This run uses the ASAP7 PDK with modified .lib files. The gates' delay, capacitance and power values were changed, so the results differ from those of the original ASAP7. The other PDK files (.lef, .gds, wire RC) are unchanged.

`config.mk`:
```
export PLATFORM = asap7
export DESIGN_NAME = fetch_stage_flat
export DESIGN_NICKNAME = d
export VERILOG_FILES = /design/src/rtl/glorb_pkg.sv /design/src/rtl/fetch_stage_if.sv /design/src/rtl/imem_sync.sv /design/src/rtl/fetch_stage.sv /design/src/flat_wrapper.sv
export SDC_FILE = /design/constraint.sdc
export NUM_CORES = 1
export LEC_CHECK = 0
export ABC_AREA = 1
export BUFFER_PORTS_ARGS = -buffer_cell BUFx2_ASAP7_75t_R
export CELL_PAD_IN_SITES_DETAIL_PLACEMENT = 1
export CELL_PAD_IN_SITES_GLOBAL_PLACEMENT = 1
export CORE_ASPECT_RATIO = 1.2
export CORE_UTILIZATION = 44
export CORNER = WC
export CTS_CLUSTER_DIAMETER = 10
export DETAILED_ROUTE_END_ITERATION = 7
export GPL_TIMING_DRIVEN = 0
export PLACE_DENSITY = 0.8
export SYNTH_ARGS = -nofsm -noshare
export SYNTH_HDL_FRONTEND = slang
export SYNTH_SLANG_ARGS = --single-unit
export WC_NLDM_LIB_FILES = /design/modified/asap7sc7p5t_AO_RVT_SS_nldm_211120.lib /design/modified/asap7sc7p5t_INVBUF_RVT_SS_nldm_220122.lib /design/modified/asap7sc7p5t_OA_RVT_SS_nldm_211120.lib /design/modified/asap7sc7p5t_SIMPLE_RVT_SS_nldm_211120.lib /design/modified/asap7sc7p5t_SEQ_RVT_SS_nldm_220123.lib
```
`constraint.sdc`:
```
# times in ps, capacitances in fF
create_clock -name clk -period 430 [get_ports clk]
set_input_delay 64.5 -clock clk [delete_from_list [all_inputs] [get_ports clk]]
set_output_delay 64.5 -clock clk [all_outputs]
set_load 3 [all_outputs]
```
`src/rtl/glorb_pkg.sv`:
```
// Shared definitions for the fetch stage: run-state encoding and the HALT opcode.
package glorb_pkg;

    localparam int IW_DEFAULT  = 8;
    localparam int IMW_DEFAULT = 4;

    typedef enum logic [1:0] {
        FETCH_IDLE = 2'b00,
        FETCH_RUN  = 2'b01,
        FETCH_HALT = 2'b10
    } fetch_state_e;

    // HALT is the all-ones instruction; bit 0 is replicated to any width.
    localparam logic [IW_DEFAULT-1:0] HALT_OP = '1;

endpackage

```
`src/rtl/fetch_stage_if.sv`:
```
// Fetch -> decode instruction handshake (valid/ready).
interface fetch_stage_if #(
    parameter int IW  = 8,
    parameter int IMW = 4
);
    logic [IW-1:0]  instr_o;
    logic [IMW-1:0] instr_pc_o;
    logic           instr_valid_o;
    logic           instr_ready_i;

    modport master (output instr_o, output instr_pc_o, output instr_valid_o, input  instr_ready_i);
    modport slave  (input  instr_o, input  instr_pc_o, input  instr_valid_o, output instr_ready_i);
endinterface

```
`src/rtl/imem_sync.sv`:
```
// 2**IMW x IW instruction RAM: one write port, synchronous registered read.
// A read and write of the same address at one edge returns the old word.
module imem_sync #(
    parameter int IW  = 8,
    parameter int IMW = 4
) (
    input  logic           clk,
    input  logic           rst,
    input  logic           we,
    input  logic [IMW-1:0] waddr,
    input  logic [IW-1:0]  wdata,
    input  logic           re,
    input  logic [IMW-1:0] raddr,
    output logic [IW-1:0]  rdata
);
    logic [IW-1:0] mem [2**IMW];

    // Program-load write port; array contents survive reset.
    always_ff @(posedge clk) begin
        if (we) mem[waddr] <= wdata;
    end

    // Read register only advances on a fetch so it can hold a stalled word.
    always_ff @(posedge clk or posedge rst) begin
        if (rst)     rdata <= '0;
        else if (re) rdata <= mem[raddr];
    end
endmodule

```
`src/rtl/fetch_stage.sv`:
```
// Instruction fetch stage: read stage R (RAM read register) feeding output
// stage O toward decode, plus the IDLE/RUN/HALT run state.
// Optional: define FETCH_HALT_DETECT_EN to stop fetching on a HALT opcode.
module fetch_stage
    import glorb_pkg::*;
#(
    parameter int IW  = IW_DEFAULT,
    parameter int IMW = IMW_DEFAULT
) (
    input  logic           clk,
    input  logic           rst,
    input  logic           start,
    input  logic           flush,
    input  logic [IMW-1:0] pc_addr,
    output logic           fetch_req_o,
    input  logic           prog_we,
    input  logic [IMW-1:0] prog_addr,
    input  logic [IW-1:0]  prog_data,
    output logic           run_o,
    output logic           halt_o,
    fetch_stage_if.master  dec
);
    fetch_state_e   state, state_nxt;
    logic           rd_v;
    logic [IMW-1:0] rd_pc;
    logic [IW-1:0]  rd_data;
    logic           o_free, r_moves, halt_hit;

    assign o_free      = !dec.instr_valid_o || dec.instr_ready_i;
    assign r_moves     = rd_v && o_free;
    assign fetch_req_o = (state == FETCH_RUN) && !flush && (!rd_v || o_free);

`ifdef FETCH_HALT_DETECT_EN
    // A HALT word entering O stops the stage; a same-cycle flush wins.
    assign halt_hit = r_moves && !flush && (rd_data == {IW{HALT_OP[0]}});
`else
    assign halt_hit = 1'b0;
`endif

    imem_sync #(.IW(IW), .IMW(IMW)) u_imem (
        .clk   (clk),
        .rst   (rst),
        .we    (prog_we),
        .waddr (prog_addr),
        .wdata (prog_data),
        .re    (fetch_req_o),
        .raddr (pc_addr),
        .rdata (rd_data)
    );

    // Run-state register.
    always_ff @(posedge clk or posedge rst) begin
        if (rst) state <= FETCH_IDLE;
        else     state <= state_nxt;
    end

    // Run-state transitions; the unused encoding falls back to IDLE.
    always_comb begin
        state_nxt = state;
        case (state)
            FETCH_IDLE: if (start)    state_nxt = FETCH_RUN;
            FETCH_RUN:  if (halt_hit) state_nxt = FETCH_HALT;
            FETCH_HALT: if (start)    state_nxt = FETCH_RUN;
            default:                  state_nxt = FETCH_IDLE;
        endcase
    end

    // Run-state decoded outputs.
    always_comb begin
        run_o = (state == FETCH_RUN);
`ifdef FETCH_HALT_DETECT_EN
        halt_o = (state == FETCH_HALT);
`else
        halt_o = 1'b0;
`endif
    end

    // R valid/pc: fetch fills it, a move to O empties it, flush or halt drops it.
    always_ff @(posedge clk or posedge rst) begin
        if (rst) begin
            rd_v  <= 1'b0;
            rd_pc <= '0;
        end else if (flush) begin
            rd_v  <= 1'b0;
        end else if (fetch_req_o) begin
            rd_v  <= !halt_hit;
            rd_pc <= pc_addr;
        end else if (r_moves) begin
            rd_v  <= 1'b0;
        end
    end

    // O stage: load from R, retire on handshake, otherwise hold stable.
    always_ff @(posedge clk or posedge rst) begin
        if (rst) begin
            dec.instr_valid_o <= 1'b0;
            dec.instr_o       <= '0;
            dec.instr_pc_o    <= '0;
        end else if (flush) begin
            dec.instr_valid_o <= 1'b0;
        end else if (r_moves) begin
            dec.instr_valid_o <= 1'b1;
            dec.instr_o       <= rd_data;
            dec.instr_pc_o    <= rd_pc;
        end else if (dec.instr_valid_o && dec.instr_ready_i) begin
            dec.instr_valid_o <= 1'b0;
        end
    end
endmodule

```
`src/flat_wrapper.sv`:
```
// flat-port wrapper written by rule: the top's interface ports become plain ports
module fetch_stage_flat import glorb_pkg::*;
#(
    parameter int IW  = IW_DEFAULT,
    parameter int IMW = IMW_DEFAULT
)
  (clk, rst, start, flush, pc_addr, fetch_req_o, prog_we, prog_addr, prog_data, run_o, halt_o, dec_instr_o, dec_instr_pc_o, dec_instr_valid_o, dec_instr_ready_i);
  fetch_stage_if #(.IW(IW), .IMW(IMW)) dec_i ();
  input  logic clk;
  input  logic rst;
  input  logic start;
  input  logic flush;
  input  logic [IMW-1:0] pc_addr;
  output logic fetch_req_o;
  input  logic prog_we;
  input  logic [IMW-1:0] prog_addr;
  input  logic [IW-1:0] prog_data;
  output logic run_o;
  output logic halt_o;
  output wire logic [$bits(dec_i.instr_o)-1:0] dec_instr_o;
  output wire logic [$bits(dec_i.instr_pc_o)-1:0] dec_instr_pc_o;
  output wire logic [$bits(dec_i.instr_valid_o)-1:0] dec_instr_valid_o;
  input wire logic [$bits(dec_i.instr_ready_i)-1:0] dec_instr_ready_i;
  assign dec_instr_o = dec_i.instr_o;
  assign dec_instr_pc_o = dec_i.instr_pc_o;
  assign dec_instr_valid_o = dec_i.instr_valid_o;
  assign dec_i.instr_ready_i = dec_instr_ready_i;
  fetch_stage #(.IW(IW), .IMW(IMW)) u_core (.clk(clk), .rst(rst), .start(start), .flush(flush), .pc_addr(pc_addr), .fetch_req_o(fetch_req_o), .prog_we(prog_we), .prog_addr(prog_addr), .prog_data(prog_data), .run_o(run_o), .halt_o(halt_o), .dec(dec_i));
endmodule
```
`asap7_excerpts/config.mk`:
```
# Excerpt of asap7/config.mk
# A value set with ?= is a default, which the design's own settings replace.
export DONT_USE_CELLS          = *x1p*_ASAP7* *xp*_ASAP7*
export DONT_USE_CELLS          += SDF* ICG*
export IO_PLACER_H             ?= M4
export IO_PLACER_V             ?= M5
export PLACE_DENSITY ?= 0.60
export MIN_ROUTING_LAYER       ?= M2
export MIN_CLK_ROUTING_LAYER   ?= M4
export MAX_ROUTING_LAYER       ?= M7
```
`asap7_excerpts/tech.lef`:
```
# Excerpt of asap7/lef/asap7_tech_1x_201209.lef
LAYER M2
  TYPE ROUTING ;
  DIRECTION HORIZONTAL ;
  WIDTH 0.018 ;
  PITCH 0.045 0.036 ;
END M2
LAYER M3
  TYPE ROUTING ;
  DIRECTION VERTICAL ;
  PITCH 0.036 ;
  WIDTH 0.018 ;
END M3
LAYER M4
  TYPE ROUTING ;
  DIRECTION HORIZONTAL ;
  PITCH 0.048 ;
  WIDTH 0.024 ;
END M4
LAYER M5
  TYPE ROUTING ;
  DIRECTION VERTICAL ;
  PITCH 0.048 ;
  WIDTH 0.024 ;
END M5
LAYER M6
  TYPE ROUTING ;
  DIRECTION HORIZONTAL ;
  PITCH 0.064 ;
  WIDTH 0.032 ;
END M6
LAYER M7
  TYPE ROUTING ;
  DIRECTION VERTICAL ;
  PITCH 0.064 ;
  WIDTH 0.032 ;
  TYPE ROUTING ;
  DIRECTION VERTICAL ;
END M7
# Excerpt of asap7/lef/asap7sc7p5t_28_R_1x_220121a.lef
SITE asap7sc7p5t
  CLASS CORE ;
  SIZE 0.054 BY 0.270 ;
END asap7sc7p5t
```
`asap7_excerpts/setRC.tcl`:
```
# Excerpt of asap7/setRC.tcl
# kohm/um and fF/um, for estimates until the routed wires are extracted.
set_layer_rc -layer M2 -resistance 4.62311E-02 -capacitance 1.84542E-01
set_layer_rc -layer M3 -resistance 3.63251E-02 -capacitance 1.53955E-01
set_layer_rc -layer M4 -resistance 2.03083E-02 -capacitance 1.89434E-01
set_layer_rc -layer M5 -resistance 1.93005E-02 -capacitance 1.71593E-01
set_layer_rc -layer M6 -resistance 1.18619E-02 -capacitance 1.76146E-01
set_layer_rc -layer M7 -resistance 1.25311E-02 -capacitance 1.47030E-01
set_wire_rc -signal -resistance 3.23151E-02 -capacitance 1.73323E-01
set_wire_rc -clock -resistance 5.13971E-02 -capacitance 1.44549E-01
```
`asap7_excerpts/modified/cells.lib`:
```
/* modified .lib: these are not the original PDK's values */
/* Excerpt of the modified library that the flow read. It holds, for a selection of cell families,
   the type with the most instances after synthesis (run 1). Some cells of the worst setup path
   after synthesis (run 1) are included. Delay tables are given for some arcs of that path, cut to
   the rows and columns near its slews and loads. Further tables are examples, with their first few
   index points only. Units and nominal conditions, the same in each file, are given once. Other
   cells, attributes and tables are omitted. */
/* /design/modified/asap7sc7p5t_AO_RVT_SS_nldm_211120.lib (modified) */
library (asap7sc7p5t_AO_RVT_SS_nldm_211120) {
  delay_model : table_lookup;
  capacitive_load_unit (1,ff);
  leakage_power_unit : "1pW";
  time_unit : "1ps";
  voltage_unit : "1V";
  nom_voltage : 0.63;
  lu_table_template (delay_template_7x7_x1) {
    variable_1 : input_net_transition;
    variable_2 : total_output_net_capacitance;
  }
  cell (AO21x1_ASAP7_75t_R) {
    area : 0.08748;
    leakage_power () {
      value : 989.253;
    }
    pin (Y) {
      direction : output;
      function : "(A1 * A2) + (B)";
      max_capacitance : 46.08;
      timing () {
        related_pin : "A1";
        timing_sense : positive_unate;
        timing_type : combinational;
        cell_rise (delay_template_7x7_x1) {
          index_1 ("10, 20, 40");
          index_2 ("0.72, 1.44");
          values ( \
            "25.0121, 30.0784", \
            "27.3672, 32.4004", \
            "31.5905, 36.6868" \
          );
        }
      }
    }
    pin (A1) {
      direction : input;
      capacitance : 0.401315;
    }
    pin (A2) {
      direction : input;
      capacitance : 0.412037;
    }
    pin (B) {
      direction : input;
      capacitance : 0.41273;
    }
  }
}
/* /design/modified/asap7sc7p5t_INVBUF_RVT_SS_nldm_220122.lib (modified) */
library (asap7sc7p5t_INVBUF_RVT_SS_nldm_211120) {
  lu_table_template (delay_template_7x7_x1) {
    variable_1 : input_net_transition;
    variable_2 : total_output_net_capacitance;
  }
  cell (BUFx12f_ASAP7_75t_R) {
    area : 0.26244;
    pin (Y) {
      direction : output;
      function : "A";
      max_capacitance : 368.64;
      timing () {
        related_pin : "A";
        timing_sense : positive_unate;
        timing_type : combinational;
        cell_fall (delay_template_7x7_x1) {
          index_1 ("10, 20, 40");
          index_2 ("11.52, 23.04, 46.08");
          values ( \
            "26.6515, 32.0494, 41.4554", \
            "29.9369, 35.2762, 44.7022", \
            "36.3086, 41.6819, 51.1257" \
          );
        }
      }
    }
    pin (A) {
      direction : input;
      capacitance : 2.11052;
    }
  }
  cell (BUFx2_ASAP7_75t_R) {
    area : 0.0729;
    leakage_power () {
      value : 773.219;
    }
    pin (Y) {
      direction : output;
      function : "A";
      max_capacitance : 92.16;
    }
    pin (A) {
      direction : input;
      capacitance : 0.491305;
    }
  }
  cell (INVx1_ASAP7_75t_R) {
    area : 0.04374;
    leakage_power () {
      value : 339.436;
    }
    pin (Y) {
      direction : output;
      function : "!A";
      max_capacitance : 46.08;
    }
    pin (A) {
      direction : input;
      capacitance : 0.613492;
    }
  }
  cell (INVx8_ASAP7_75t_R) {
    area : 0.1458;
    pin (Y) {
      direction : output;
      function : "!A";
      max_capacitance : 368.64;
      timing () {
        related_pin : "A";
        timing_sense : negative_unate;
        timing_type : combinational;
        cell_fall (delay_template_7x7_x1) {
          index_1 ("20, 40");
          index_2 ("5.76, 11.52, 23.04");
          values ( \
            "9.99391, 13.1707, 18.6481", \
            "13.3964, 17.8953, 24.608" \
          );
        }
      }
    }
    pin (A) {
      direction : input;
      capacitance : 4.53032;
    }
  }
}
/* /design/modified/asap7sc7p5t_OA_RVT_SS_nldm_211120.lib (modified) */
library (asap7sc7p5t_OA_RVT_SS_nldm_211120) {
  lu_table_template (delay_template_7x7_x1) {
    variable_1 : input_net_transition;
    variable_2 : total_output_net_capacitance;
  }
  power_lut_template (power_template_7x7_x1) {
    variable_1 : input_transition_time;
    variable_2 : total_output_net_capacitance;
  }
  cell (OAI21x1_ASAP7_75t_R) {
    area : 0.11664;
    leakage_power () {
      value : 897.329;
    }
    pin (Y) {
      direction : output;
      function : "(!A1 * !A2) + (!B)";
      max_capacitance : 46.08;
      timing () {
        related_pin : "A1";
        timing_sense : negative_unate;
        timing_type : combinational;
        cell_rise (delay_template_7x7_x1) {
          index_1 ("5, 10");
          index_2 ("0.72, 1.44");
          values ( \
            "12.543, 16.4243", \
            "13.714, 17.5768" \
          );
        }
      }
      internal_power () {
        related_pin : "B";
        when : "(!A1 * A2)";
        rise_power (power_template_7x7_x1) {
          index_1 ("5, 10");
          index_2 ("0.72, 1.44");
          values ( \
            "0.463357, 0.469155", \
            "0.455121, 0.460906" \
          );
        }
      }
    }
    pin (A1) {
      direction : input;
      capacitance : 0.966546;
    }
    pin (A2) {
      direction : input;
      capacitance : 0.821905;
    }
    pin (B) {
      direction : input;
      capacitance : 1.09751;
    }
  }
}
/* /design/modified/asap7sc7p5t_SIMPLE_RVT_SS_nldm_211120.lib (modified) */
library (asap7sc7p5t_SIMPLE_RVT_SS_nldm_211120) {
  lu_table_template (delay_template_7x7_x1) {
    variable_1 : input_net_transition;
    variable_2 : total_output_net_capacitance;
  }
  power_lut_template (power_template_7x7_x1) {
    variable_1 : input_transition_time;
    variable_2 : total_output_net_capacitance;
  }
  cell (AND2x2_ASAP7_75t_R) {
    area : 0.08748;
    leakage_power () {
      value : 1061.48;
    }
    pin (Y) {
      direction : output;
      function : "(A * B)";
      max_capacitance : 92.16;
      timing () {
        related_pin : "A";
        timing_sense : positive_unate;
        timing_type : combinational;
        cell_rise (delay_template_7x7_x1) {
          index_1 ("5, 10");
          index_2 ("1.44, 2.88");
          values ( \
            "27.4817, 32.992", \
            "28.8665, 34.3742" \
          );
        }
      }
    }
    pin (A) {
      direction : input;
      capacitance : 0.344572;
    }
    pin (B) {
      direction : input;
      capacitance : 0.377599;
    }
  }
  cell (NAND2x1_ASAP7_75t_R) {
    area : 0.08748;
    leakage_power () {
      value : 724.129;
    }
    pin (Y) {
      direction : output;
      function : "(!A) + (!B)";
      max_capacitance : 46.08;
      internal_power () {
        related_pin : "B";
        rise_power (power_template_7x7_x1) {
          index_1 ("5, 10, 20");
          index_2 ("0.72, 1.44, 2.88");
          values ( \
            "0.244638, 0.25229, 0.257856", \
            "0.234591, 0.244172, 0.250808", \
            "0.226788, 0.231957, 0.241631" \
          );
        }
      }
    }
    pin (A) {
      direction : input;
      capacitance : 0.749168;
    }
    pin (B) {
      direction : input;
      capacitance : 0.7488;
    }
  }
  cell (NAND2x2_ASAP7_75t_R) {
    area : 0.1458;
    pin (Y) {
      direction : output;
      function : "(!A) + (!B)";
      max_capacitance : 92.16;
      timing () {
        related_pin : "A";
        timing_sense : negative_unate;
        timing_type : combinational;
        cell_rise (delay_template_7x7_x1) {
          index_1 ("10, 20, 40");
          index_2 ("1.44, 2.88");
          values ( \
            "12.763, 16.4862", \
            "15.521, 19.2064", \
            "20.7212, 24.9706" \
          );
        }
      }
    }
    pin (A) {
      direction : input;
      capacitance : 1.45089;
    }
    pin (B) {
      direction : input;
      capacitance : 1.54787;
    }
  }
  cell (NOR2x1_ASAP7_75t_R) {
    area : 0.08748;
    leakage_power () {
      value : 919.72;
    }
    pin (Y) {
      direction : output;
      function : "(!A * !B)";
      max_capacitance : 46.08;
      timing () {
        related_pin : "B";
        timing_sense : negative_unate;
        timing_type : combinational;
        cell_rise (delay_template_7x7_x1) {
          index_1 ("10, 20");
          index_2 ("0.72, 1.44");
          values ( \
            "8.09736, 10.9573", \
            "9.90828, 12.7483" \
          );
        }
      }
    }
    pin (A) {
      direction : input;
      capacitance : 1.08124;
    }
    pin (B) {
      direction : input;
      capacitance : 1.099;
    }
  }
  cell (OR2x2_ASAP7_75t_R) {
    area : 0.08748;
    leakage_power () {
      value : 1481.14;
    }
    pin (Y) {
      direction : output;
      function : "(A) + (B)";
      max_capacitance : 92.16;
      timing () {
        related_pin : "A";
        timing_sense : positive_unate;
        timing_type : combinational;
        cell_rise (delay_template_7x7_x1) {
          index_1 ("5, 10, 20");
          index_2 ("1.44, 2.88, 5.76");
          values ( \
            "27.8299, 33.4908, 43.7365", \
            "29.8389, 35.4944, 45.7723", \
            "33.6455, 39.2864, 49.5396" \
          );
        }
      }
    }
    pin (A) {
      direction : input;
      capacitance : 0.378427;
    }
    pin (B) {
      direction : input;
      capacitance : 0.389457;
    }
  }
  cell (TIEHIx1_ASAP7_75t_R) {
    area : 0.04374;
    leakage_power () {
      value : 0.575545;
    }
    pin (H) {
      direction : output;
      function : "1";
    }
  }
}
/* /design/modified/asap7sc7p5t_SEQ_RVT_SS_nldm_220123.lib (modified) */
library (asap7sc7p5t_SEQ_RVT_SS_nldm_220123) {
  lu_table_template (delay_template_7x7) {
    variable_1 : input_net_transition;
    variable_2 : total_output_net_capacitance;
  }
  power_lut_template (passive_power_template_7x1) {
    variable_1 : input_transition_time;
  }
  cell (DFFASRHQNx1_ASAP7_75t_R) {
    area : 0.37908;
    pin (QN) {
      direction : output;
      function : "IQN";
      max_capacitance : 46.08;
      timing () {
        related_pin : "CLK";
        timing_sense : non_unate;
        timing_type : rising_edge;
        cell_fall (delay_template_7x7) {
          index_1 ("5, 10");
          index_2 ("1.44, 2.88");
          values ( \
            "94.1833, 109.089", \
            "96.1292, 111.038" \
          );
        }
      }
    }
    pin (CLK) {
      direction : input;
      capacitance : 0.377564;
    }
    pin (D) {
      direction : input;
      capacitance : 0.459196;
    }
    pin (RESETN) {
      direction : input;
      capacitance : 0.612502;
    }
    pin (SETN) {
      direction : input;
      capacitance : 0.892977;
    }
    ff (IQN,IQNN) {
      clear : "!SETN";
      clocked_on : "CLK";
      next_state : "!D";
      preset : "!RESETN";
    }
  }
  cell (DFFHQNx1_ASAP7_75t_R) {
    area : 0.2916;
    leakage_power () {
      value : 2550.07;
    }
    pin (QN) {
      direction : output;
      function : "IQN";
      max_capacitance : 46.08;
    }
    pin (CLK) {
      direction : input;
      capacitance : 0.388575;
      internal_power () {
        when : "(!D * !QN)";
        fall_power (passive_power_template_7x1) {
          index_1 ("5, 10");
          values ( \
            "0.735622, 0.732194" \
          );
        }
      }
    }
    pin (D) {
      direction : input;
      capacitance : 0.456512;
    }
    ff (IQN,IQNN) {
      clocked_on : "CLK";
      next_state : "!D";
    }
  }
}
```
Results with the modified .lib:
# [Use of the excerpt's cells after synthesis (run 1)]
[synth_cell_usage] lib_cell="OAI21x1" count=178 total_area_um2=20.762
[synth_cell_usage] lib_cell="NAND2x1" count=153 total_area_um2=13.384
[synth_cell_usage] lib_cell="DFFHQNx1" count=128 total_area_um2=37.325
[synth_cell_usage] lib_cell="NOR2x1" count=76 total_area_um2=6.648
[synth_cell_usage] lib_cell="INVx1" count=75 total_area_um2=3.280
[synth_cell_usage] lib_cell="AO21x1" count=40 total_area_um2=3.499
[synth_cell_usage] lib_cell="AND2x2" count=29 total_area_um2=2.537
[synth_cell_usage] lib_cell="BUFx2" count=29 total_area_um2=2.114
[synth_cell_usage] lib_cell="DFFASRHQNx1" count=27 total_area_um2=10.235
[synth_cell_usage] lib_cell="BUFx12f" count=15 total_area_um2=3.937
[synth_cell_usage] lib_cell="NAND2x2" count=3 total_area_um2=0.437
[synth_cell_usage] lib_cell="INVx8" count=1 total_area_um2=0.146
[synth_cell_usage] lib_cell="OR2x2" count=1 total_area_um2=0.087
[synth_cell_usage] lib_cell="TIEHIx1" count=1 total_area_um2=0.044
[synth_cell_usage] lib_cell="types not in the excerpt (13)" count=135 total_area_um2=15.324
[synth_cell_usage] lib_cell="all cells" count=891 total_area_um2=119.760

# [Worst setup path after synthesis (run 1), arc by arc]
# No wires, ideal clock.
[synth_path_start] kind="reg2reg" launch_clock_arrival_ps=0.0
[synth_path_arcs] lib_cell="DFFASRHQNx1" arc="CLK to QN" edge_in_out="rise to fall" in_slew_ps=0.0 load_cap_fF=2.50 cell_delay_ps=103.2 t_out_ps=103.2
[synth_path_arcs] lib_cell="INVx1" arc="A to Y" edge_in_out="fall to rise" in_slew_ps=58.9 load_cap_fF=1.70 cell_delay_ps=25.6 t_out_ps=128.8
[synth_path_arcs] lib_cell="AO21x1" arc="A1 to Y" edge_in_out="rise to rise" in_slew_ps=30.9 load_cap_fF=1.09 cell_delay_ps=32.2 t_out_ps=161.1
[synth_path_arcs] lib_cell="BUFx6f" arc="A to Y" edge_in_out="rise to rise" in_slew_ps=21.9 load_cap_fF=8.25 cell_delay_ps=30.7 t_out_ps=191.8
[synth_path_arcs] lib_cell="INVx8" arc="A to Y" edge_in_out="rise to fall" in_slew_ps=23.7 load_cap_fF=6.97 cell_delay_ps=11.3 t_out_ps=203.1
[synth_path_arcs] lib_cell="BUFx12f" arc="A to Y" edge_in_out="fall to fall" in_slew_ps=11.5 load_cap_fF=12.87 cell_delay_ps=27.8 t_out_ps=230.9
[synth_path_arcs] lib_cell="NOR2x1" arc="B to Y" edge_in_out="fall to rise" in_slew_ps=17.6 load_cap_fF=1.05 cell_delay_ps=10.8 t_out_ps=241.6
[synth_path_arcs] lib_cell="NOR2x1" arc="A to Y" edge_in_out="rise to fall" in_slew_ps=16.9 load_cap_fF=1.40 cell_delay_ps=11.9 t_out_ps=253.5
[synth_path_arcs] lib_cell="NAND2x2" arc="A to Y" edge_in_out="fall to rise" in_slew_ps=13.6 load_cap_fF=0.46 cell_delay_ps=11.2 t_out_ps=264.7
[synth_path_end] arrival_time_ps=264.7 required_ps=395.0 path_slack_ps=130.2

Results with the modified .lib:
==> results of run 1 <==
cells in the mapped netlist (2+ instances only):
cell,instances
AND2x2,29
AND3x1,20
AO21x1,40
AOI211x1,2
AOI21x1,31
BUFx12f,15
BUFx2,29
BUFx3,10
BUFx4,3
BUFx4f,8
BUFx6f,24
DFFASRHQNx1,27
DFFHQNx1,128
INVx1,75
INVx2,3
NAND2x1,153
NAND2x2,3
NAND3x1,6
NOR2x1,76
OA21x2,25
OAI21x1,178
metrics by stage:
step           instances  cell area [sq um]  hold WS (ps)  setup slack, ps  total power, mW
4_1_cts             1121                132          3.88             17.2             1.41
3_3_place_gp        1075                127          72.4             89.2             1.08
3_5_place_dp        1075                127          73.3             82.7             1.08
6_report            1122                132          5.47             17.0             1.40
2_1_floorplan        917                121          52.0              130             1.04
5_1_grt             1122                132          2.16             4.41             1.43
layout make-up:
cell class / instances / share of cell area, %
Multi-Input combinational cell: 565 / 42.9
Sequential cell: 155 / 36.0
Buffer: 89 / 8.71
Clock inverter: 14 / 0.761
Timing Repair Buffer: 42 / 2.38
Inverter: 79 / 2.72
Tap cell: 132 / 2.91
Clock buffer: 18 / 2.68
Tie cell: 28 / 0.927
cell usage in the layout, fill, tap and decap left out, types with 4 or more instances in the layout:
master,n
DFFASRHQNx1,27
BUFx10,16
BUFx4,4
NAND2x1,153
BUFx4f,9
NOR2x1,76
BUFx6f,24
BUFx12f,14
AO21x1,40
AND3x1,20
AOI21x1,31
OAI21x1,178
INVx3,6
BUFx2,67
DFFHQNx1,128
AND2x2,29
OA21x2,25
TIEHIx1,27
BUFx3,13
NAND3x1,6
INVx2,6
INVx1,77
registers in the layout, indices dropped and copies added (netlist names):
name and count:
u_core.rd_v 1, u_core.u_imem.mem 128, u_core.dec.instr_valid_o 1, u_core.rd_pc 4
u_core.state 1, u_core.u_imem.rdata 8, u_core.dec.instr_o 8, u_core.dec.instr_pc_o 4
report_power, final:
part           internal [mW]  switching, mW  total, mW
combinational          0.166          0.105      0.271
sequential             0.743         0.0507      0.794
clock                  0.211          0.125      0.336
path summary, 6_finish.rpt:
path / end / cells past startpoint / start
max: fetch_req_o / 6 / u_core.state[0]$_DFFE_PP0P_
min: u_core.dec.instr_o[2]$_DFFE_PP0P_ / 2 / rst
max reg2reg: u_core.u_imem.rdata[7]$_DFFE_PP0P_ / 10 / u_core.state[0]$_DFFE_PP0P_
min reg2reg: u_core.u_imem.mem[8][1]$_DFFE_PP_ / 1 / u_core.u_imem.mem[8][1]$_DFFE_PP_
max in group asynchronous: u_core.u_imem.rdata[5]$_DFFE_PP0P_ / 2 / rst
min in group clk: u_core.u_imem.rdata[5]$_DFFE_PP0P_ / 6 / pc_addr[2]
timing repair:
item	CTS	global route
setup buffers	3	0
setup endpoints to repair	1	0
hold buffers	12	1
gates resized for setup	2	0
hold endpoints to repair	44	1
cells by family after synthesis:
kind of cell,count (synthesis),synth area share (%)
AND/OR/NAND/NOR,289,21.7
AO/OA/AOI/OAI,276,25.7
buffers and inverters,169,12.8
flip-flops,155,39.7
other,2,0.0730
layer usage:
layer	GRT usage [%]	share of wire (%)	vias to the layer above
M3	21.1	55	243
M6	0	0	0
M5	1.87	1.7	3
M7	0	0	-
M4	2.04	5.5	46
M2	20.1	38	4296
M1	-	-	2961
==> impl_metrics.tcl, run 1 <==
set metrics [dict create \
    tritoncts "built" \
    synthTopCellsByArea "DFFHQNx1 (31%), OAI21x1 (17%), NAND2x1 (11%)" \
    cp-start-kind "register" \
    nNetsFinal 999 \
    syn_to_final_growth_pct 10.4 \
    max_freq_ghz 2.42 \
    maxCapViolations 0 \
    cp_max_fo 3 \
    r2r_setup_slack_ps 36 \
    synthCells 891 \
    grt_pass1_wl_um 3900 \
    worstPathArrival_ps 349 \
    period_needed_ps 413 \
    clk_latency_ps 115 \
    numClockSinks 155 \
    drt-wirelength-per-cell_um 2.26 \
    detail_route.iter0.violations 84 \
    finalCritPeriodShare_pct 96.0 \
    antenna_cells 0 \
    path_cells "NOR2x1, INVx2, AO21x1, BUFx6f, INVx8, BUFx4f" \
    viasPerCell 6.73 \
    hold_path_class "in -> async" \
    ant_nets 0 \
    num-fill-cells 1779 \
    multi_input_area_sq_um 56.7 \
    overflow 0 \
    grt_use_total_pct 9.40 \
    slew_viol_final 0 \
    rsz0062_at_grt "false" \
    final_util_pct 49.4 \
    setup_viol 0 \
    hold_violations 0 \
    synth_top_area_share_pct 31.2 \
    firstDrtPassIters 3 \
    grt_pass1_vias 7187 \
    drc 0 \
    post_synth_num_cell_types 27 \
    start_util_pct 44.8 \
    finClkSkew_ps 8.15 \
    fin_tns_setup_ps 0 \
    slew_headroom_pct 24.9 \
    port_buffers 26 \
    regArea_sq_um 47.6 \
    worstPathRequired_ps 366 \
    p_leak_nw 918 \
    synth-seq-area-share_pct 39.7 \
    yosys_warnings 1 \
    worst_slew_pin_slew_ps 240 \
    cts_made_buffers 17 \
    synth-main-ff-cell "DFFHQNx1" \
    netlist_area_sq_um 120 \
    ys_async_sr_fraction_pct 17.4 \
    cts_root_buffer "BUFx4" \
    drive_gt1_share_pct 22.6 \
    critPathBufInv 4 \
    dp_hpwl_um 1920 \
    ys_ff_latch 155 \
    clk_path_buf_depth 2 \
    die_h_um 20.1 \
    status "finished clean" \
    core_area_sq_um 268 \
    power_density_nw_per_um2 10600 \
    syn_avg_cell_area_sq_um 0.134 \
    pin_count 38 \
    row_count 66 \
    cts.htree.levels 4 \
    gp_routability_congestion 0.560 \
    die_w_um 17.1 \
    synth_top_area_cell "DFFHQNx1" \
    fp.dieArea_sq_um 342 \
    routed-wl-m4_um 140 \
    drt-m2-wl_um 953 \
    cpPeakStageDelay_ps 106 \
    wl_um 2540 \
    vias 7549 \
    wl_m3_um 1400 \
    grt_max_degree 28 \
    path_delay_family "flip-flops" \
    endpoint_kind "primary output" \
    cp_slowest_cell "DFFASRHQNx1" \
    ir_drop_v 0.00299 \
    clk_pin_slew_ps 22 \
    crit_type "reg -> out" \
]
Note: power is estimated with default switching activity, not from simulation.
==> run 2: changes to the inputs <==
--- a/config.mk
+++ b/config.mk
@@ -6,7 +6,6 @@
 export NUM_CORES = 1
 export LEC_CHECK = 0
 export ABC_AREA = 1
-export BUFFER_PORTS_ARGS = -buffer_cell BUFx2_ASAP7_75t_R
 export CELL_PAD_IN_SITES_DETAIL_PLACEMENT = 1
 export CELL_PAD_IN_SITES_GLOBAL_PLACEMENT = 1
 export CORE_ASPECT_RATIO = 1.2
@@ -14,8 +13,9 @@
 export CORNER = WC
 export CTS_CLUSTER_DIAMETER = 10
 export DETAILED_ROUTE_END_ITERATION = 7
+export DONT_BUFFER_PORTS = 1
 export GPL_TIMING_DRIVEN = 0
-export PLACE_DENSITY = 0.8
+export PLACE_DENSITY = 0.78
 export SYNTH_ARGS = -nofsm -noshare
 export SYNTH_HDL_FRONTEND = slang
 export SYNTH_SLANG_ARGS = --single-unit
Results with the modified .lib:
==> run 2 against run 1 <==
Core utilization fell by 0.15 points. Combinational power fell by 2%. Count of clock-buffer cells in the layout rose by 1. Clock skew rose by 0.52 ps. Die area did not move. Via count fell by 2.6%.
==> impl_metrics.tcl, run 2 (same netlist as run 1, synthesis figures left out) <==
set metrics [dict create \
    status "finished clean" \
    layout_common_cells "OAI21x1 (178), NAND2x1 (153), DFFHQNx1 (128), NOR2x1 (76), INVx1 (75)" \
    endpoint_kind "primary output" \
    grt_pass1_wl_um 3950 \
    antenna_cells 0 \
    period_needed_ps 417 \
    worst_slew_pin_slew_ps 239 \
    die_w_um 17.1 \
    cpPeakStageDelay_ps 105 \
    slew_headroom_pct 25.3 \
    critPathBufInv 4 \
    drc 0 \
    viasPerCell 6.64 \
    maxCapViolations 0 \
    wl_um 2580 \
    slew_viol_final 0 \
    largest_reg_flops 128 \
    port_buffers 0 \
    nNetsFinal 984 \
    power_mw 1.43 \
    num-fill-cells 1765 \
    drt-m2-wl_um 1020 \
    cts_root_buffer "BUFx4" \
    wl_m3_um 1390 \
    start_util_pct 44.8 \
    finClkSkew_ps 8.67 \
    cp_max_fo 6 \
    detail_route.iter0.violations 85 \
    core_area_sq_um 268 \
    fin_tns_setup_ps 0 \
    grt_use_total_pct 9.56 \
    grt_max_degree 28 \
    max_freq_ghz 2.40 \
    tritoncts "built" \
    regArea_sq_um 47.6 \
    fp.dieArea_sq_um 342 \
    syn_to_final_growth_pct 10.0 \
    layout_commonest_cell "OAI21x1" \
    cts_made_buffers 17 \
    drt-wirelength-per-cell_um 2.33 \
    crit_type "reg -> out" \
    regMostFlops "u_core.u_imem.mem" \
    cts.htree.levels 4 \
    path_cells "NOR2x1, INVx2, AO21x1, BUFx6f, INVx8, BUFx12f" \
    numClockSinks 155 \
    cts_resized 0 \
    grt_pass1_vias 7086 \
    worstPathRequired_ps 366 \
    ant_nets 0 \
    clk_path_buf_depth 2 \
    cp-start-kind "register" \
    cp_slowest_cell "DFFASRHQNx1" \
    firstDrtPassIters 4 \
    row_count 66 \
    hold_path_class "in -> reg" \
    dp_hpwl_um 1960 \
    overflow 0 \
    worstPathArrival_ps 352 \
    routed-wl-m4_um 117 \
    hold_violations 0 \
    rsz0062_at_grt "false" \
    biggestRegsByFlops "u_core.u_imem.mem: 128 flops, u_core.dec.instr_o: 8 flops, u_core.u_imem.rdata: 8 flops" \
    path_delay_family "flip-flops" \
    drive_gt1_share_pct 21.6 \
    die_h_um 20.1 \
    pin_count 38 \
    gp_routability_congestion 0.568 \
    vias 7355 \
    multi_input_area_sq_um 56.7 \
    p_leak_nw 919 \
    ir_drop_v 0.00292 \
    clk_latency_ps 116 \
    power_density_nw_per_um2 10800 \
    clk_pin_slew_ps 22 \
    finalCritPeriodShare_pct 96.9 \
    setup_viol 0 \
]
==> run 2: cell types whose count changed in the layout (fill, tap and decap cells not counted), moves of 2 or more <==
cell   before  now
INVx1      77   75
INVx2       6    4
INVx5       3    5
BUFx3      13   15
BUFx2      67   49
==> run 2: power breakdown <==
part	total [mW]	switching (mW)	internal, mW
combinational	0.265	0.104	0.160
sequential	0.794	0.0510	0.743
clock	0.368	0.130	0.238
==> run 2: area by class of cell <==
class,instances,share of cell area [%]
clock inverter,13,0.830
tap,132,2.92
clock buffer,19,3.00
tie,28,0.929
buffer,90,8.94
sequential,155,36.1
multi-input combinational,565,43.0
timing repair buffer,26,1.52
inverter,79,2.73
==> run 2: what timing repair did <==
item                                    CTS  global route
hold buffers                             18             2
pin swaps                                 0             1
setup buffers                             1             4
gates cloned                              0             1
endpoints found under the setup margin    1             1
endpoints found under the hold margin    88             2
==> run 2: stage by stage <==
step	cells	util [%]	instance area (sq um)	hold WS [ps]	worst slack, ps
global placement	1049	46.6	125	52.4	115
global route	1107	49.3	132	0.978	0.316
detailed placement	1049	46.6	125	52.9	113
CTS	1100	49.0	131	3.49	0.145
finish	1107	49.3	132	3.82	13.2
floorplan	917	-	121	52.0	130
==> run 2: worst paths after layout <==
check,start,endpoint,slack [ps],depth (start not counted)
worst max-delay path,u_core.state[0]$_DFFE_PP0P_,fetch_req_o,13,6
worst min-delay path,pc_addr[3],u_core.u_imem.rdata[6]$_DFFE_PP0P_,4,5
worst max register to register,u_core.state[0]$_DFFE_PP0P_,u_core.u_imem.rdata[4]$_DFFE_PP0P_,81,10
worst min register to register,u_core.u_imem.mem[14][4]$_DFFE_PP_,u_core.u_imem.mem[14][4]$_DFFE_PP_,73,1
max in group asynchronous,rst,u_core.rd_v$_DFFE_PP0P_,368,2
min in group asynchronous,rst,u_core.dec.instr_pc_o[0]$_DFFE_PP0P_,6,2
==> run 2: metal layers <==
metal  global-route usage, %  part of all wire, %  vias to the layer above
M7                         0                    0                        -
M6                         0                    0                        0
M5                      2.21                  1.8                        0
M4                      2.01                  4.5                       41
M3                      20.9                   54                      196
M2                      21.0                   40                     4187
M1                         -                    -                     2931
==> run 2: worst reg2reg max path, stage by stage (launching register included) <==
cell and delay (ps):
DFFASRHQNx1 105, NOR2x1 20, INVx2 12, AO21x1 35
BUFx6f 31, INVx8 12, BUFx3 31, NAND2x1 25
NOR2x1 14, NAND2x1 16, NAND2x2 13
==> run 3: changes to the inputs <==
--- a/config.mk
+++ b/config.mk
@@ -8,7 +8,6 @@
 export ABC_AREA = 1
 export CELL_PAD_IN_SITES_DETAIL_PLACEMENT = 1
 export CELL_PAD_IN_SITES_GLOBAL_PLACEMENT = 1
-export CORE_ASPECT_RATIO = 1.2
 export CORE_UTILIZATION = 44
 export CORNER = WC
 export CTS_CLUSTER_DIAMETER = 10
@@ -18,5 +17,7 @@
 export PLACE_DENSITY = 0.78
 export SYNTH_ARGS = -nofsm -noshare
 export SYNTH_HDL_FRONTEND = slang
+export SYNTH_HIERARCHICAL = 1
+export SYNTH_MINIMUM_KEEP_SIZE = 0
 export SYNTH_SLANG_ARGS = --single-unit
 export WC_NLDM_LIB_FILES = /design/modified/asap7sc7p5t_AO_RVT_SS_nldm_211120.lib /design/modified/asap7sc7p5t_INVBUF_RVT_SS_nldm_220122.lib /design/modified/asap7sc7p5t_OA_RVT_SS_nldm_211120.lib /design/modified/asap7sc7p5t_SIMPLE_RVT_SS_nldm_211120.lib /design/modified/asap7sc7p5t_SEQ_RVT_SS_nldm_220123.lib
Results with the modified .lib:
==> run 3 against run 2 <==
Synthesized cell count increased by 10%. Clock power grew 12%. Area after synthesis grew 9.1%. Critical path type is now reg -> reg.
==> impl_metrics.tcl, run 3 <==
set metrics [dict create \
    status "finished clean" \
    nNetsFinal 1083 \
    synth_compound_area_share_pct 16.6 \
    hold_depth 3 \
    pin_count 38 \
    regMostFlops "u_core/u_imem/mem" \
    firstDrtPassIters 3 \
    largest_reg_flops 128 \
    numClockSinks 155 \
    cp_slowest_cell "DFFASRHQNx1" \
    worst_slew_pin_slew_ps 174 \
    grt_max_degree 20 \
    port_buffers 0 \
    vias 7867 \
    cts_resized 0 \
    final_util_pct 49.2 \
    start_util_pct 44.7 \
    drc 0 \
    grt_use_total_pct 8.96 \
    layout_commonest_cell "NAND2x1" \
    synthAdderAreaFrac_pct 0 \
    synth_top_cells_by_count "NAND2x1 (199), OAI21x1 (184), DFFHQNx1 (128), NOR2x1 (114), INVx1 (105)" \
    rsz0062_at_grt "false" \
    syn_to_final_growth_pct 9.98 \
    pre_cts_ws_ps 49.2 \
    hold_path_class "in -> reg" \
    ant_nets 0 \
    grt_pass1_wl_um 4040 \
    setup_viol 0 \
    synth_xor_area_share_pct 0 \
    core_area_sq_um 292 \
    regArea_sq_um 47.6 \
    path_delay_family "buffers and inverters" \
    synth_comb_area_leader "simple AND/OR/NAND/NOR gates" \
    gp_routability_congestion 0.561 \
    r2r_setup_slack_ps 46 \
    fp.dieArea_sq_um 370 \
    worstPathRequired_ps 505 \
    cts_root_buffer "BUFx4" \
    maxCapViolations 0 \
    period_needed_ps 384 \
    wl_m3_um 1330 \
    row_count 63 \
    postPlaceCellArea_sq_um 135 \
    synthCells 981 \
    crit_type "reg -> reg" \
    layout_common_cells "NAND2x1 (199), OAI21x1 (184), DFFHQNx1 (128), NOR2x1 (114), INVx1 (106)" \
    viasPerCell 6.56 \
    clk_pin_slew_ps 22 \
    die_h_um 19.2 \
    syn_avg_cell_area_sq_um 0.133 \
    netlist_area_sq_um 131 \
    clk_path_buf_depth 2 \
    wl_um 2620 \
    layout_setup_ws_ps 46.5 \
    detail_route.iter0.violations 87 \
    drt-wirelength-per-cell_um 2.18 \
    power_density_nw_per_um2 10400 \
    r2r-end "u_core/u_imem/rdata[2]$_DFFE_PP0P_" \
    r2r_start "u_core/state[0]$_DFFE_PP0P_" \
    placedCellCount 1132 \
    synth_top_area_cell "DFFHQNx1" \
    power_mw 1.50 \
    num-fill-cells 1908 \
    synthTopCellsByArea "DFFHQNx1 (29%), OAI21x1 (16%), NAND2x1 (13%)" \
    finalCritPeriodShare_pct 89.2 \
    biggestRegsByFlops "u_core/u_imem/mem: 128 flops, u_core/dec.instr_o: 8 flops, u_core/u_imem/rdata: 8 flops" \
    cp-start-kind "register" \
    overflow 0 \
    whs_endpoint "u_core/state[0]$_DFFE_PP0P_" \
    synth.most_common_cell "NAND2x1" \
    synth-seq-area-share_pct 36.4 \
    hold_violations 0 \
    critPathBufInv 3 \
    drive_gt1_share_pct 19.1 \
    hold_start "start" \
    dp_hpwl_um 1940 \
    drt-m2-wl_um 1130 \
    cts_hold_buf 33 \
    fin_tns_setup_ps 0 \
    cp_max_fo 9 \
    clk_latency_ps 113 \
    multi_input_area_sq_um 65.9 \
    cp_common_cell "NOR2x1" \
    synth-main-ff-cell "DFFHQNx1" \
    cts_made_buffers 17 \
    yosys_warnings 34 \
    ir_drop_v 0.00345 \
    ys_async_sr_fraction_pct 17.4 \
    synth_top_area_share_pct 28.6 \
    endpoint_kind "register" \
    slew_headroom_pct 45.8 \
    fin_cells 1200 \
    ys_ff_latch 155 \
    grt_pass1_vias 7406 \
    cts_setup_buffers 0 \
    yosys.area_share.simple_pct 33.9 \
    slew_viol_final 0 \
    finClkSkew_ps 7.17 \
    path_cells "NOR2x1, INVx2, NOR2x1, BUFx2, INVx1, OAI21x1" \
    stdcell_area_sq_um 144 \
    whs_ps 7.99 \
    die_w_um 19.2 \
    r2r_cells 6 \
    cpPeakStageDelay_ps 110 \
    cts.htree.levels 4 \
    worstPathArrival_ps 459 \
    p_leak_nw 993 \
    routed-wl-m4_um 119 \
    tritoncts "built" \
    max_freq_ghz 2.61 \
    antenna_cells 0 \
    post_synth_num_cell_types 28 \
]
## run 3: where the power goes
| group | internal [mW] | switching [mW] | leakage [nW] | total (mW) |
|---|---|---|---|---|
| clock network | 0.282 | 0.130 | 47.8 | 0.412 |
| logic | 0.158 | 0.134 | 572 | 0.293 |
| registers | 0.737 | 0.0530 | 373 | 0.790 |
## run 3: metal layers
layer  global-route usage, %  part of all wire [%]  vias to the layer above
M4                      1.76                   4.5                       30
M6                         0                     0                        0
M1                         -                     -                     3160
M3                      18.8                    51                      210
M5                      1.76                   1.6                        0
M2                      21.2                    43                     4467
M7                         0                     0                        -
## run 3: cell type report
class                      count  share of cell area, %
tap                          126                   2.56
clock buffer                  20                   3.26
timing repair buffer          36                   1.83
buffer                        81                   8.31
tie                           28                  0.852
inverter                     113                   3.58
clock inverter                12                  0.670
sequential                   155                   33.1
multi-input combinational    629                   45.9
## run 3: kinds of logic (layout without fill, tap and decap cells)
| group | after synthesis | count (layout) |
|---|---|---|
| AOI/OAI and AO/OA | 186 | 186 |
| buffers and inverters | 194 | 262 |
| DFF | 155 | 155 |
| other | 3 | 28 |
| and+or+nand+nor | 443 | 443 |
## run 3: worst max-delay path by stage
stage	start	to	slack (ps)	cells after the start
floorplan	u_core/state[0]$_DFFE_PP0P_	u_core/u_imem/rdata[0]$_DFFE_PP0P_	83	6
global route	u_core/state[0]$_DFFE_PP0P_	u_core/u_imem/rdata[2]$_DFFE_PP0P_	35	6
finish	u_core/state[0]$_DFFE_PP0P_	u_core/u_imem/rdata[2]$_DFFE_PP0P_	46	6
global placement	u_core/state[0]$_DFFE_PP0P_	u_core/u_imem/rdata[6]$_DFFE_PP0P_	56	6
CTS	u_core/state[0]$_DFFE_PP0P_	u_core/u_imem/rdata[2]$_DFFE_PP0P_	46	6
detailed placement	u_core/state[0]$_DFFE_PP0P_	u_core/u_imem/rdata[2]$_DFFE_PP0P_	49	6
## run 3: worst reg2reg max path, stage delays in order (launching register included)
cell	delay [ps]
DFFASRHQNx1	110
NOR2x1	37
INVx2	28
NOR2x1	26
BUFx2	61
INVx1	57
OAI21x1	27
